### src/rtl/vram_scan_scheduler_if.sv
// Display-side bundle of the VRAM scan scheduler: capture handshake, bank
// selects, VRAM read address and the pixel-aligned timing outputs.
interface vram_scan_scheduler_if #(
  parameter int ADDR_WIDTH = 15
);
  logic                  cap_frame_done;
  logic [1:0]            cap_bank;
  logic [1:0]            rd_bank;
  logic [ADDR_WIDTH-1:0] rd_addr;
  logic                  pix_de;
  logic                  hsync;
  logic                  vsync;
  logic                  frame_start;
  logic [7:0]            drop_count;

  modport master (
    input  cap_frame_done,
    output cap_bank, rd_bank, rd_addr, pix_de, hsync, vsync, frame_start, drop_count
  );

  modport slave (
    output cap_frame_done,
    input  cap_bank, rd_bank, rd_addr, pix_de, hsync, vsync, frame_start, drop_count
  );
endinterface

### src/rtl/vram_scan_scheduler.sv
// Raster timing, multiplier-free integer-scaled VRAM addressing and a
// triple-buffer bank scheduler for showing the GBC frame on 720p output.
module vram_scan_scheduler #(
  parameter int H_FP       = 110,
  parameter int H_SW       = 40,
  parameter int H_BP       = 220,
  parameter int H_ACT      = 1280,
  parameter int V_ACT      = 720,
  parameter int V_FP       = 5,
  parameter int V_SW       = 5,
  parameter int V_BP       = 20,
  parameter int SRC_W      = 160,
  parameter int SRC_H      = 144,
  parameter int SCALE      = 4,
  parameter int X_OFF      = 320,
  parameter int Y_OFF      = 72,
  parameter int ADDR_WIDTH = 15
) (
  input  logic                   clk_pixel,
  input  logic                   reset_n,
  vram_scan_scheduler_if.master  bus
);

  localparam int LINE   = H_FP + H_SW + H_BP + H_ACT;
  localparam int SCREEN = V_ACT + V_FP + V_SW + V_BP;
  localparam int HA     = H_FP + H_SW + H_BP;
  localparam int H_W    = $clog2(LINE);
  localparam int V_W    = $clog2(SCREEN);
  localparam int SX_W   = (SCALE > 1) ? $clog2(SCALE) : 1;
  localparam int SRCX_W = $clog2(SRC_W + 1);
  localparam int PIPE   = 2;

  localparam logic [H_W-1:0] H_LAST     = H_W'(LINE - 1);
  localparam logic [H_W-1:0] H_SYNC_BEG = H_W'(H_FP);
  localparam logic [H_W-1:0] H_SYNC_END = H_W'(H_FP + H_SW);
  localparam logic [H_W-1:0] WIN_X0     = H_W'(HA + X_OFF);
  localparam logic [H_W-1:0] WIN_X1     = H_W'(HA + X_OFF + SRC_W * SCALE);
  localparam logic [H_W-1:0] WIN_X_LAST = H_W'(HA + X_OFF + SRC_W * SCALE - 1);
  localparam logic [V_W-1:0] V_LAST     = V_W'(SCREEN - 1);
  localparam logic [V_W-1:0] V_SYNC_BEG = V_W'(V_ACT + V_FP);
  localparam logic [V_W-1:0] V_SYNC_END = V_W'(V_ACT + V_FP + V_SW);
  localparam logic [V_W-1:0] WIN_Y0     = V_W'(Y_OFF);
  localparam logic [V_W-1:0] WIN_Y1     = V_W'(Y_OFF + SRC_H * SCALE);
  localparam logic [SX_W-1:0]       SUB_LAST = SX_W'(SCALE - 1);
  localparam logic [ADDR_WIDTH-1:0] ROW_STEP = ADDR_WIDTH'(SRC_W);

  logic [H_W-1:0]        h_reg;
  logic [V_W-1:0]        v_reg;
  logic [SX_W-1:0]       sx_reg;
  logic [SX_W-1:0]       sy_reg;
  logic [SRCX_W-1:0]     src_x_reg;
  logic [ADDR_WIDTH-1:0] row_base_reg;
  logic [ADDR_WIDTH-1:0] rd_addr_reg;
  logic [PIPE-1:0][2:0]  pipe_reg;
  logic                  frame_start_reg;

  logic [1:0] d_reg, c_reg, r_reg;
  logic [1:0] d_next, c_next, r_next, free_bank;
  logic       rv_reg, rv_next;
  logic [7:0] drop_reg, drop_next;

  logic h_end, v_end, hs_c, vs_c, win_h, win_v, win_c, swap_pt;

  assign h_end   = (h_reg == H_LAST);
  assign v_end   = (v_reg == V_LAST);
  assign hs_c    = (h_reg >= H_SYNC_BEG) && (h_reg < H_SYNC_END);
  assign vs_c    = (v_reg >= V_SYNC_BEG) && (v_reg < V_SYNC_END);
  assign win_h   = (h_reg >= WIN_X0) && (h_reg < WIN_X1);
  assign win_v   = (v_reg >= WIN_Y0) && (v_reg < WIN_Y1);
  assign win_c   = win_h && win_v;
  assign swap_pt = (h_reg == '0) && (v_reg == V_SYNC_BEG);

  always_ff @(posedge clk_pixel or negedge reset_n) begin
    if (!reset_n) begin
      h_reg <= '0;
      v_reg <= '0;
    end else if (h_end) begin
      h_reg <= '0;
      v_reg <= v_end ? '0 : v_reg + V_W'(1);
    end else begin
      h_reg <= h_reg + H_W'(1);
    end
  end

  // Scaling by replication: sub-counters step the source coordinates every
  // SCALE pixels/lines, so the address is built from adds alone.
  always_ff @(posedge clk_pixel or negedge reset_n) begin
    if (!reset_n) begin
      sx_reg       <= '0;
      src_x_reg    <= '0;
      sy_reg       <= '0;
      row_base_reg <= '0;
    end else begin
      if (win_h) begin
        if (sx_reg == SUB_LAST) begin
          sx_reg    <= '0;
          src_x_reg <= src_x_reg + SRCX_W'(1);
        end else begin
          sx_reg <= sx_reg + SX_W'(1);
        end
      end else begin
        sx_reg    <= '0;
        src_x_reg <= '0;
      end

      if (h_end && v_end) begin
        sy_reg       <= '0;
        row_base_reg <= '0;
      end else if (win_v && (h_reg == WIN_X_LAST)) begin
        if (sy_reg == SUB_LAST) begin
          sy_reg       <= '0;
          row_base_reg <= row_base_reg + ROW_STEP;
        end else begin
          sy_reg <= sy_reg + SX_W'(1);
        end
      end
    end
  end

  // Address leaves one cycle after the counters; the sync/enable path is two
  // deep so it lines up with the registered VRAM read data.
  always_ff @(posedge clk_pixel or negedge reset_n) begin
    if (!reset_n) begin
      rd_addr_reg     <= '0;
      pipe_reg        <= '0;
      frame_start_reg <= 1'b0;
    end else begin
      rd_addr_reg     <= win_c ? (row_base_reg + ADDR_WIDTH'(src_x_reg)) : '0;
      pipe_reg        <= {pipe_reg[PIPE-2:0], {hs_c, vs_c, win_c}};
      frame_start_reg <= (h_reg == '0) && (v_reg == '0);
    end
  end

  // Swap is resolved before a coincident capture completion, so the freshly
  // finished frame becomes the new ready bank without counting as a drop.
  always_comb begin
    d_next    = d_reg;
    c_next    = c_reg;
    r_next    = r_reg;
    rv_next   = rv_reg;
    drop_next = drop_reg;
    free_bank = r_reg;
    if (swap_pt && rv_reg) begin
      d_next  = r_reg;
      r_next  = d_reg;
      rv_next = 1'b0;
    end
    if (bus.cap_frame_done) begin
      if (rv_next && (drop_reg != 8'hFF)) begin
        drop_next = drop_reg + 8'd1;
      end
      free_bank = r_next;
      r_next    = c_next;
      c_next    = free_bank;
      rv_next   = 1'b1;
    end
  end

  always_ff @(posedge clk_pixel or negedge reset_n) begin
    if (!reset_n) begin
      d_reg    <= 2'd0;
      c_reg    <= 2'd1;
      r_reg    <= 2'd2;
      rv_reg   <= 1'b0;
      drop_reg <= 8'd0;
    end else begin
      d_reg    <= d_next;
      c_reg    <= c_next;
      r_reg    <= r_next;
      rv_reg   <= rv_next;
      drop_reg <= drop_next;
    end
  end

  assign bus.rd_addr     = rd_addr_reg;
  assign bus.hsync       = pipe_reg[PIPE-1][2];
  assign bus.vsync       = pipe_reg[PIPE-1][1];
  assign bus.pix_de      = pipe_reg[PIPE-1][0];
  assign bus.frame_start = frame_start_reg;
  assign bus.rd_bank     = d_reg;
  assign bus.cap_bank    = c_reg;
  assign bus.drop_count  = drop_reg;

endmodule

### src/flat_wrapper.sv
// flat-port wrapper written by rule: the top's interface ports become plain ports
module vram_scan_scheduler_flat 
#(
  parameter int H_FP       = 110,
  parameter int H_SW       = 40,
  parameter int H_BP       = 220,
  parameter int H_ACT      = 1280,
  parameter int V_ACT      = 720,
  parameter int V_FP       = 5,
  parameter int V_SW       = 5,
  parameter int V_BP       = 20,
  parameter int SRC_W      = 160,
  parameter int SRC_H      = 144,
  parameter int SCALE      = 4,
  parameter int X_OFF      = 320,
  parameter int Y_OFF      = 72,
  parameter int ADDR_WIDTH = 15
)
  (clk_pixel, reset_n, bus_cap_frame_done, bus_cap_bank, bus_rd_bank, bus_rd_addr, bus_pix_de, bus_hsync, bus_vsync, bus_frame_start, bus_drop_count);
  vram_scan_scheduler_if #(.ADDR_WIDTH(ADDR_WIDTH)) bus_i ();
  input  logic clk_pixel;
  input  logic reset_n;
  input wire logic [$bits(bus_i.cap_frame_done)-1:0] bus_cap_frame_done;
  output wire logic [$bits(bus_i.cap_bank)-1:0] bus_cap_bank;
  output wire logic [$bits(bus_i.rd_bank)-1:0] bus_rd_bank;
  output wire logic [$bits(bus_i.rd_addr)-1:0] bus_rd_addr;
  output wire logic [$bits(bus_i.pix_de)-1:0] bus_pix_de;
  output wire logic [$bits(bus_i.hsync)-1:0] bus_hsync;
  output wire logic [$bits(bus_i.vsync)-1:0] bus_vsync;
  output wire logic [$bits(bus_i.frame_start)-1:0] bus_frame_start;
  output wire logic [$bits(bus_i.drop_count)-1:0] bus_drop_count;
  assign bus_i.cap_frame_done = bus_cap_frame_done;
  assign bus_cap_bank = bus_i.cap_bank;
  assign bus_rd_bank = bus_i.rd_bank;
  assign bus_rd_addr = bus_i.rd_addr;
  assign bus_pix_de = bus_i.pix_de;
  assign bus_hsync = bus_i.hsync;
  assign bus_vsync = bus_i.vsync;
  assign bus_frame_start = bus_i.frame_start;
  assign bus_drop_count = bus_i.drop_count;
  vram_scan_scheduler #(.H_FP(H_FP), .H_SW(H_SW), .H_BP(H_BP), .H_ACT(H_ACT), .V_ACT(V_ACT), .V_FP(V_FP), .V_SW(V_SW), .V_BP(V_BP), .SRC_W(SRC_W), .SRC_H(SRC_H), .SCALE(SCALE), .X_OFF(X_OFF), .Y_OFF(Y_OFF), .ADDR_WIDTH(ADDR_WIDTH)) u_core (.clk_pixel(clk_pixel), .reset_n(reset_n), .bus(bus_i));
endmodule
### config.mk
export PLATFORM = ihp-sg13g2
export DESIGN_NAME = vram_scan_scheduler_flat
export DESIGN_NICKNAME = d
export VERILOG_FILES = /design/src/rtl/vram_scan_scheduler_if.sv /design/src/rtl/vram_scan_scheduler.sv /design/src/flat_wrapper.sv
export SDC_FILE = /design/constraint.sdc
export NUM_CORES = 1
export LEC_CHECK = 0
export ABC_CLOCK_PERIOD_IN_PS = 2810
export BUFFER_PORTS_ARGS = -buffer_cell sg13g2_buf_2
export CORE_ASPECT_RATIO = 0.75
export CORE_MARGIN = 18
export CORE_UTILIZATION = 58
export CTS_BUF_LIST = sg13g2_buf_4
export DETAILED_ROUTE_END_ITERATION = 8
export GPL_TIMING_DRIVEN = 0
export PLACE_DENSITY = 0.9
export SYNTH_ARGS = -nofsm -noshare
export SYNTH_HDL_FRONTEND = slang
export SYNTH_SLANG_ARGS = --single-unit
### constraint.sdc
create_clock -name clk_pixel -period 2.81 [get_ports clk_pixel]
set_clock_uncertainty 0.1 [all_clocks]
set_input_delay 0.1405 -clock clk_pixel [delete_from_list [all_inputs] [get_ports clk_pixel]]
set_output_delay 0.1405 -clock clk_pixel [all_outputs]
set_load 0.1 [all_outputs]
### Word level (Yosys, flattened, before mapping)

Index checks and enable logic that the tools add are counted.

| storage, ports and cells | value |
|---|---|
| register bits after elaboration | 85 |
| latch bits | 0 |
| bits in writable memories | 0 |
| ROM bits | 0 |
| output and inout bits | 31 |
| word-level logic and storage cells | 73 |
| memories kept | 0 |

| operators by class | value |
|---|---|
| $add $sub $neg | 8 |
| multiply operators | 0 |
| divide/modulo/power cells | 0 |
| $lt $le $gt $ge | 8 |
| equal/unequal tests | 8 |
| shifts and indexed selects | 0 |
| multiplexer cells | 17 |
| bitwise logic cells | 0 |
| reductions and logical operators | 17 |

Operators with widths:

| operator | number |
|---|---|
| $mux 15 | 4 |
| $eq 11x11->1 const B | 2 |
| $eq 10x10->1 const B | 2 |
| $lt 10x10->1 const B | 2 |
| $add 8x1->8 const B | 2 |
| $mux 8 | 2 |
| $add 15x8->15 | 1 |
| $add 15x8->15 const B | 1 |
| $mux 2 | 7 |
| $add 11x1->11 const B | 1 |
| $ge 11x10->1 const B | 1 |
| $ge 11x7->1 const B | 1 |
| $logic_and 1x1->1 | 11 |
| $logic_not 11->1 | 1 |
| $lt 11x11->1 const B | 1 |
| $lt 11x8->1 const B | 1 |
| $mux 11 | 1 |
| $add 10x1->10 const B | 1 |
| $ge 10x10->1 const B | 1 |
| $ge 10x7->1 const B | 1 |
| $logic_not 10->1 | 1 |
| $mux 10 | 1 |
| $ne 8x8->1 const B | 1 |
| $add 2x1->2 const B | 2 |
| other kinds (5) | 9 |

### Depth between registers and ports, before layout

Gate-level depths: netlist of the first run.

| logic depth | value |
|---|---|
| word-level depth | 6 |
| depth in mapped cells | 9 |
| gate-level depth less buffers | 5 |

### Worst setup path before layout of the first run

OpenSTA, ideal clock, no wires.

| timing path | value |
|---|---|
| kind | reg2reg |
| start | reg u_core.h_reg[1] |
| end | reg u_core.row_base_reg[10] |
| setup time | 125 ps |
| arrival time | 1127 ps |
| data required time | 2585 ps |
| path slack | 1458 ps |
| cell stages (with the launch flop) | 10 |
| path buffers | 4 |
| cells stage by stage | dfrbpq_1 buf_16 nor3_2 and4_1 buf_8 and2_1 buf_8 and4_2 buf_8 a21oi_2 |

| on the way | value |
|---|---|
| cells in the longest elaborated chain, start to end | 4 |

Ends and longest elaborated chain:

| what | line | RTL |
|---|---|---|
| from (decl) | vram_scan_scheduler.sv:47 | `logic [H_W-1:0] h_reg;` |
| from (signal assigned) | vram_scan_scheduler.sv:81 | `h_reg <= h_reg + H_W'(1);` |
| $eq 11x11->1 (on tied branches) | vram_scan_scheduler.sv:109, vram_scan_scheduler.sv:64 |  |
| $logic_and 1x1->1 (on tied branches) | vram_scan_scheduler.sv:109, vram_scan_scheduler.sv:106 |  |
| $reduce_bool 2->1 (no line) | - |  |
| $reduce_and 2->1 (no line) | - |  |
| to (signal assigned) | vram_scan_scheduler.sv:112 | `row_base_reg <= row_base_reg + ROW_STEP;` |
| to (decl) | vram_scan_scheduler.sv:52 | `logic [ADDR_WIDTH-1:0] row_base_reg;` |

Parallel ways exist; a longest one is shown, timed or not.
A chain may end at the register's enable or synchronous reset.

### Final worst setup path of the first run

| timing path | value |
|---|---|
| start | reg u_core.h_reg[8] |
| end | reg u_core.v_reg[2] |

| on the way | value |
|---|---|
| cells in the longest elaborated chain, start to end | 1 |

Ends and longest elaborated chain:

| what | line | RTL |
|---|---|---|
| $eq 11x11->1 | vram_scan_scheduler.sv:64 | `assign h_end = (h_reg == H_LAST);` |
| to (signal assigned) | vram_scan_scheduler.sv:79 | `v_reg <= v_end ? '0 : v_reg + V_W'(1);` |
| to (decl) | vram_scan_scheduler.sv:48 | `logic [V_W-1:0] v_reg;` |

No other way between the ends.

==> results of run 1 <==
## metal layers
metal   up-vias  GRT usage, %  wire (um)  share of wire, %
Metal1     1715             -          -                 -
Metal5        -             0          0                 0
Metal3      121         11.61       5338                41
Metal2     1506         22.01       7014                54
Metal4        0       0.08182        573               4.4
## power groups by stage
stage	Combinational [uW]	Clock, uW	Sequential, uW
after global routing	343	516	1660
after detailed placement	327	0	1680
final	326	465	1660
after global placement	314	0	1670
after CTS	329	477	1660
after floorplan	75.7	0	1840
## critical path, cell delays in order (launching register included)
cell and delay (ns):
dfrbpq_1 0.17, buf_4 0.07, buf_1 0.15, nor3_2 0.15
buf_1 0.19, and2_1 0.14, buf_8 0.08, and4_2 0.19
buf_8 0.09, buf_1 0.23, nor2_2 0.08
## cell families (layout without fill, tap and decap cells)
group                     after synthesis  after routing  synth area share [%]
AOI/OAI and AO/OA                      52             52                 6.908
buffers and inverters                  69            148                 9.288
and+or+nand+nor                       187            187                 23.22
DFF                                    80             80                 50.41
xor gates and xnor gates               37             37                 6.908
muxes                                  14             14                 3.267
## area by class of cell
cell class                 count  area (um^2)
sequential                    80         3919
buffer                        38        551.6
inverter                      31        170.6
fill                         602         4574
clock buffer                  17        246.8
multi-input combinational    290         3133
timing repair buffer          62        518.9
## metrics by stage
| stage | setup slack, ns | hold slack (ns) | area (um^2) | utilization, % | instances |
|---|---|---|---|---|---|
| finish | 1.049 | 0.09703 | 8540 | 65.12 | 518 |
| detailed placement | 1.049 | 0.08661 | 8277 | 63.12 | 500 |
| global placement | 1.362 | 0.08368 | 8074 | 61.57 | 472 |
| global route | 0.9404 | 0.1007 | 8540 | 65.12 | 518 |
| CTS | 1.045 | 0.09845 | 8540 | 65.12 | 518 |
| floorplan | 1.458 | 0.08358 | 7775 | - | 439 |
## synthesized netlist by cell type
cell type / count
a21o_1: 3
a21oi_1: 14
a21oi_2: 8
a221oi_1: 2
and2_1: 8
and3_1: 7
and4_1: 11
and4_2: 2
buf_1: 9
buf_16: 1
buf_2: 7
buf_4: 13
buf_8: 8
dfrbpq_1: 80
inv_1: 30
inv_2: 1
mux2_1: 14
nand2_1: 27
nand2_2: 1
nand2b_1: 5
nand3_1: 18
nand3b_1: 3
nand4_1: 23
nor2_1: 44
nor2_2: 2
nor2b_1: 2
nor3_1: 18
nor3_2: 5
nor4_1: 3
nor4_2: 1
o21ai_1: 25
or2_1: 1
or3_1: 4
or4_1: 2
xnor2_1: 27
xor2_1: 10
## worst paths after layout
check                                    from                  end  slack, ns
setup / recovery              u_core.h_reg[8]      u_core.v_reg[2]       1.05
hold / removal             u_core.pipe_reg[2]     u_core.bus.hsync        0.1
setup reg to reg              u_core.h_reg[8]      u_core.v_reg[2]       1.05
hold reg to reg            u_core.pipe_reg[2]     u_core.bus.hsync        0.1
max in group asynchronous             reset_n      u_core.r_reg[1]       1.90
min in group asynchronous             reset_n  u_core.src_x_reg[2]       0.23
## repair_timing
| item | in CTS | in global routing |
|---|---|---|
| setup buffers | 0 | 0 |
| endpoints found under the hold margin | 1 | 0 |
| hold buffers | 1 | 0 |
==> run metrics, run 1 <==
Via density=6.452; router iterations before antenna repair=4; wire per inst=24.95 um; dpl hpwl=9963 um; Core Area=0.01311 mm^2; vias in the first global route=3280; Tot GR Track Use=8.067%; die area=0.02312 mm^2; most frequent cells in the layout=80 x dfrbpq_1, 44 x nor2_1, 40 x buf_2, 37 x buf_1; Tap Count=0; Rows=26; post-cts gate resize count=0; clock sink count=80; Slew headroom=88.15%; Root Driver=buf_4; Reg clk slew, reported paths=0.04 ns; die height=approximately 140 um; crit share post-route=62.67%; kind of critical path=reg -> reg; routed vias=3342; Nets=between 500 and 600; share of post-route cells with drive strength above 1=19.11%; CTS Buf Count=17; Final Hold Fails=0; mapped cell area=0.007775 mm^2; register share of total power=67.7%; Internal=1907 uW; RSZ-0062 raised after global routing=no; syn avg cell area=17.71 um^2; GR Overflow Total=0; Sw Ratio=between 20% and 30%; Clock Tree Buf Depth=2; Area growth syn-to-layout=9.848%; PD cells=286.7 mW/mm^2; final setup fails=0; Sum Neg Setup Slack=0 ns; worst vdd ir=3.893 mV; max reg flops=15; initial antenna violation count=0; worst hold path class=reg -> reg; sequential fraction of the synthesis area=50.41%; post-synth top area share=50.41%; fmax=roughly 0.57 GHz; drt total wl=around 13000 um; slew of the pin with the lowest slew margin=slightly below 0.3 ns; violated checks=fanout limit; Port Buffer Count=33; post-synth top area cell=dfrbpq_1; largest net degree at the start of global routing=17; Switch Pwr=541.4 uW; ranking of synthesized cells by area=dfrbpq_1 50%, xnor2_1 5.0%, nor2_1 4.1%, mux2_1 3.3%, nand4_1 3.2%; Setup crit start kind=flop; Netlist cell types=36; Clk pwr share=a little under a fifth; Slew Limit Fails=0; Ys Warns=1; Detail Route Antenna Nets=0; post-synthesis cell count=439; flops & latches, synth=80; Pleak=0.3437 uW; MaxCap Viol Count=0; Worst EP required=approximately 2.9 ns; Worst EP arrival=1.82 ns; ANT cells=0; IO Count=34; first-pass GRT wire length=21350 um; CP max FO=8; CTS tree=built; drt initial violations=284; commonest non-fill, non-tap cell in the layout=dfrbpq_1; Total Power=2448 uW; worst skew pair latency=slightly below 0.3 ns; Placer Congestion=0.4355; Die Wd=between 150 and 200 um; Synth Net Count=approximately 440; DRC viols=0; R2R cell count=10; Gate power share=13.3%; Final min period=between 1.5 and 2 ns; Hold Path Depth=0; max-fanout violation count=1; Starting Density=59.28%; status=finished with violations; H-tree depth=4; Crit. End Element=flop
Note: power is estimated with default switching activity, not from simulation.
==> run 2, diff against run 1 <==
--- a/config.mk
+++ b/config.mk
@@ -5,15 +5,15 @@
 export SDC_FILE = /design/constraint.sdc
 export NUM_CORES = 1
 export LEC_CHECK = 0
-export ABC_CLOCK_PERIOD_IN_PS = 2810
+export ABC_CLOCK_PERIOD_IN_PS = 1400
 export BUFFER_PORTS_ARGS = -buffer_cell sg13g2_buf_2
 export CORE_ASPECT_RATIO = 0.75
 export CORE_MARGIN = 18
-export CORE_UTILIZATION = 58
+export CORE_UTILIZATION = 55
 export CTS_BUF_LIST = sg13g2_buf_4
 export DETAILED_ROUTE_END_ITERATION = 8
 export GPL_TIMING_DRIVEN = 0
-export PLACE_DENSITY = 0.9
+export PLACE_DENSITY = 0.89
 export SYNTH_ARGS = -nofsm -noshare
 export SYNTH_HDL_FRONTEND = slang
 export SYNTH_SLANG_ARGS = --single-unit
==> constraint.sdc (replaced) <==
create_clock -name clk_pixel -period 1.4 [get_ports clk_pixel]
set_clock_uncertainty 0.1 [all_clocks]
set_input_delay 0.07 -clock clk_pixel [delete_from_list [all_inputs] [get_ports clk_pixel]]
set_output_delay 0.07 -clock clk_pixel [all_outputs]
set_load 0.1 [all_outputs]
==> run metrics, run 2 (synthesized netlist as in run 1, its figures left out) <==
Final WS setup=-0.07196 ns; ANT cells=0; Hold Path Depth=0; commonest non-fill, non-tap cell in the layout=dfrbpq_1; Post-Place Cells=500; violated checks=fanout limit, setup timing; Tot GR Track Use=8.241%; Placer Congestion=0.4591; register share of total power=67.2%; Sw Ratio=22.70%; Tap Count=0; Rows=27; post-route insts no fill=560; CTS tree=built; R2R cell count=8; Crit. End Element=flop; CTS Buf Count=17; Setup crit start kind=flop; RSZ-0062 raised after global routing=yes; Gate power share=13.7%; Pleak=~0.38 uW; Reg2Reg Capture Point=u_core.v_reg[5]; Starting Density=55.69%; max-fanout violation count=1; vias in the first global route=3493; drt total wl=approximately 16000 um; Detail Route Antenna Nets=0; final setup fails=25; Die Wd=173.3 um; Nets=565; share of post-route cells with drive strength above 1=about 28%; worst skew pair latency=0.30 ns; Final min period=1.472 ns; Worst EP arrival=1.52 ns; dpl hpwl=9695 um; Root Driver=buf_4; largest net degree at the start of global routing=17; H-tree depth=4; Final Hold Fails=0; Hold Startpoint=u_core.pipe_reg[2]; Slew Limit Fails=0; GR Overflow Total=0; Worst EP required=1.45 ns; DRC viols=0; die height=139.0 um; sink of the worst hold path=u_core.bus.hsync; status=finished with violations; Port Buffer Count=33; kind of critical path=reg -> reg; Clk pwr share=between 10% and 20%; MaxCap Viol Count=0; Internal=around 3800 uW; register area=between 0.003 and 0.004 mm^2; hold slack=around 0.10 ns; router iterations before antenna repair=4; drt initial violations=374; Core Area=0.01396 mm^2; Reg clk slew, reported paths=0.04 ns; Slew headroom=86.91%; initial antenna violation count=0; CP max FO=8; clock sink count=80; Switch Pwr=1126 uW; wire per inst=about 28 um; footprint of the multi-input gates=0.003271 mm^2; Clock Tree Buf Depth=2; worst reg-to-reg setup slack=-0.07 ns; first-pass GRT wire length=23080 um; PD cells=534.8 mW/mm^2; Area growth syn-to-layout=19.30%; die area=0.02408 mm^2; IO Count=34; slew of the pin with the lowest slew margin=0.3283 ns; Via density=slightly below 7; reg2reg start=u_core.h_reg[3]; routed vias=3804; worst vdd ir=4.023 mV; fmax=0.6794 GHz; Total Power=4961 uW; most frequent cells in the layout=76 x dfrbpq_1, 56 x buf_1, 50 x buf_2, 36 x nor2_1, 34 x buf_4; # fillers=567; worst hold path class=reg -> reg; max reg flops=15; crit share post-route=105.1%
run 2: cell types whose count changed in the layout (fill, tap and decap cells not counted), sizes merged:
cell and delta:
buf +42
run 2: what timing repair did:
item | CTS | global route
endpoints found under the hold margin | 6 | 0
pin swaps | 13 | 37
setup buffers | 26 | 22
endpoints found under the setup margin | 54 | 60
hold buffers | 1 | 0
gates resized for setup | 40 | 40
run 2: metal layers:
metal	up-vias	GRT usage [%]	wire, um
Metal1	1802	-	-
Metal5	-	0	78
Metal3	228	11.13	5962
Metal4	12	0.6095	1142
Metal2	1762	22.88	8610
run 2: worst max-delay path by stage:
| stage | startpoint | end | slack [ns] | cells past startpoint |
|---|---|---|---|---|
| after floorplan | u_core.h_reg[1] | u_core.row_base_reg[10] | 0.05 | 9 |
| after global placement | u_core.h_reg[1] | u_core.row_base_reg[14] | -0.05 | 6 |
| after detailed placement | u_core.h_reg[8] | u_core.row_base_reg[9] | -0.38 | 10 |
| final | u_core.h_reg[3] | u_core.v_reg[5] | -0.07 | 8 |
| after global routing | u_core.h_reg[0] | u_core.bus.cap_bank[0] | -0.17 | 7 |
| after CTS | u_core.h_reg[2] | u_core.bus.drop_count[1] | -0.007 | 9 |
run 2: per-stage QoR:
step	TNS [ns]	area [um^2]	worst slack (ns)	utilization, %
after floorplan	0	7775	0.04841	-
after global placement	-0.3680	8074	-0.04938	57.83
after detailed placement	-8.838	8277	-0.3791	59.29
after CTS	-0.02188	8952	-0.006867	64.12
after global routing	-3.169	9275	-0.1680	66.43
final	-0.6222	9275	-0.07196	66.43
run 2: critical path, cell delays in order (launching register included):
cell and delay [ns]:
dfrbpq_2 0.20, nor3_2 0.14, and4_1 0.20, buf_8 0.09, buf_16 0.07, buf_16 0.07
nand4_1 0.18, o21ai_1 0.15, nand3_1 0.13
run 2: layout make-up:
class	count	area share, %
inverters	31	1.878
repair buffers	110	12.83
plain buffers	32	5.027
multi-input cells	290	35.27
flip-flops and latches	80	42.33
clock buffers	17	2.660
run 2: power groups by stage:
stage	Combinational, uW	Clock [uW]	Sequential (uW)
3_3_place_gp	631	0	3350
3_5_place_dp	658	0	3360
5_1_grt	702	1040	3340
2_1_floorplan	152	0	3690
6_report	678	949	3330
4_1_cts	662	939	3320
==> run 3, diff against run 2 <==
--- a/config.mk
+++ b/config.mk
@@ -8,11 +8,11 @@
 export ABC_CLOCK_PERIOD_IN_PS = 1400
 export BUFFER_PORTS_ARGS = -buffer_cell sg13g2_buf_2
 export CORE_ASPECT_RATIO = 0.75
-export CORE_MARGIN = 18
 export CORE_UTILIZATION = 55
 export CTS_BUF_LIST = sg13g2_buf_4
 export DETAILED_ROUTE_END_ITERATION = 8
 export GPL_TIMING_DRIVEN = 0
+export HOLD_SLACK_MARGIN = 0.02
 export PLACE_DENSITY = 0.89
 export SYNTH_ARGS = -nofsm -noshare
 export SYNTH_HDL_FRONTEND = slang
==> run metrics, run 3 (synthesized netlist as in run 1, its figures left out) <==
status=finished with violations; violated checks=fanout limit, setup timing; first-pass GRT wire length=22900 um; kind of critical path=reg -> reg; Tot GR Track Use=8.262%; Nets=559; Final Hold Fails=0; Worst path max stage delay=around 0.20 ns; dpl hpwl=9811 um; Slew Limit Fails=0; die area=between 0.02 and 0.025 mm^2; CTS Buf Count=17; Slew headroom=roughly 90%; router iterations before antenna repair=7; worst skew pair latency=0.29 ns; drt total wl=about 16000 um; Metal4 wire len=1297 um; commonest non-fill, non-tap cell in the layout=dfrbpq_1; fmax=0.6894 GHz; Final min period=1.450 ns; vias in the first global route=3529; die height=138.0 um; Reg clk slew, reported paths=0.05 ns; Setup crit start kind=flop; utilization after layout=68.45%; wire length on Metal3=6047 um; Internal=3842 uW; RSZ-0062 raised after global routing=yes; Rows=26; Gate power share=13.7%; PD cells=536.1 mW/mm^2; register share of total power=around two thirds; GR Overflow Total=0; Area growth syn-to-layout=18.37%; Switch Pwr=about 1100 uW; Crit. End Element=flop; clock sink count=80; initial antenna violation count=0; worst hold path class=reg -> reg; final setup fails=10; WL Metal2=about 8200 um; Placer Congestion=between 0.4 and 0.5; Starting Density=57.83%; Port Buffer Count=33; Die Wd=172.3 um; most frequent cells in the layout=71 x dfrbpq_1, 51 x buf_2, 44 x buf_1, 41 x nor2_1, 32 x buf_4; Detail Route Antenna Nets=0; MaxCap Viol Count=0; Top cell by count, worst path=buf_4; crit share post-route=103.6%; max-fanout violation count=1; reg2reg start=u_core.v_reg[9]; routed vias=3709; crit path launch=u_core.v_reg[9]; Core Area=~0.013 mm^2; Clock Tree Buf Depth=2; Sw Ratio=22.10%; Sum Neg Setup Slack=-0.1726 ns; Via density=6.695; IO Count=34; Final WS setup=-0.05049 ns; H-tree depth=4; max reg flops=15; Worst EP arrival=1.53 ns; ANT cells=0; largest net degree at the start of global routing=17; wire per inst=28.02 um; Pleak=0.3404 uW; Hold Startpoint=u_core.pipe_reg[2]; CTS tree=built; Root Driver=buf_4; Clk pwr share=between 10% and 20%; Worst EP required=1.48 ns; DRC viols=0; share of post-route cells with drive strength above 1=a little over a quarter; Tap Count=0; crit-path cells=buf_4 -> nand2b_1 -> nor3_2 -> nand4_1 -> buf_4 -> buf_8 -> nand3_1 -> mux2_1; drt initial violations=355; Slowest cell on crit path=nand4_1; CP max FO=8; worst vdd ir=6.047 mV; slew of the pin with the lowest slew margin=0.3101 ns
run 3: worst max-delay path: cells and delay by family (launching register included):
| kind | cells | cell delay, ns |
|---|---|---|
| and+or+nand+nor | 4 | 0.58 |
| muxes | 1 | 0.16 |
| buffers and inverters | 3 | 0.34 |
| DFF | 1 | 0.18 |
run 3: layer usage:
metal / vias up / GRT usage [%] / share of wire, %
Metal1: 1784 / - / -
Metal4: 6 / 0.4455 / 8.4
Metal3: 200 / 12.16 / 39
Metal2: 1719 / 21.35 / 53
Metal5: - / 0 / 0.052
run 3: final timing paths:
check / to / slack, ns / depth (start not counted)
worst max-delay path: u_core.bus.drop_count[0] / -0.05 / 8
max in group asynchronous: u_core.bus.rd_addr[11] / 0.62 / 4
worst min-delay path: u_core.bus.hsync / 0.1 / 0
min in group asynchronous: u_core.src_x_reg[7] / 0.23 / 3
worst min register to register: u_core.bus.hsync / 0.1 / 0
worst max register to register: u_core.bus.drop_count[0] / -0.05 / 8
run 3: power by group through the flow:
stage,logic (uW),clock network (uW),registers [uW]
global placement,630,0,3350
floorplan,152,0,3690
finish,674,931,3330
CTS,673,938,3320
detailed placement,653,0,3360
global route,708,1040,3340
run 3: area by class of cell:
class,count,area (um^2)
Clock buffer,17,246.8
Multi-Input combinational cell,290,3241
Fill cell,562,4242
Inverter,31,174.2
Timing Repair Buffer,106,1167
Sequential cell,80,3935
Buffer,30,439.1
run 3: repair_timing:
item,CTS,global route
endpoints found under the hold margin,8,0
setup endpoints to repair,46,57
setup buffers,31,14
pin swaps,15,31
gates resized for setup,38,39
hold buffers,4,0
run 3: per-stage QoR:
stage	hold slack (ns)	instances	total power [uW]	instance area [um^2]	setup slack [ns]
final	0.09900	554	4933	9203	-0.05049
after detailed placement	0.08422	499	4014	8270	-0.3641
after floorplan	0.06701	439	3846	7775	0.04841
after global placement	0.08413	472	3984	8074	-0.04921
after global routing	0.1008	554	5084	9203	-0.1033
after CTS	0.09772	548	4935	8936	-0.02126
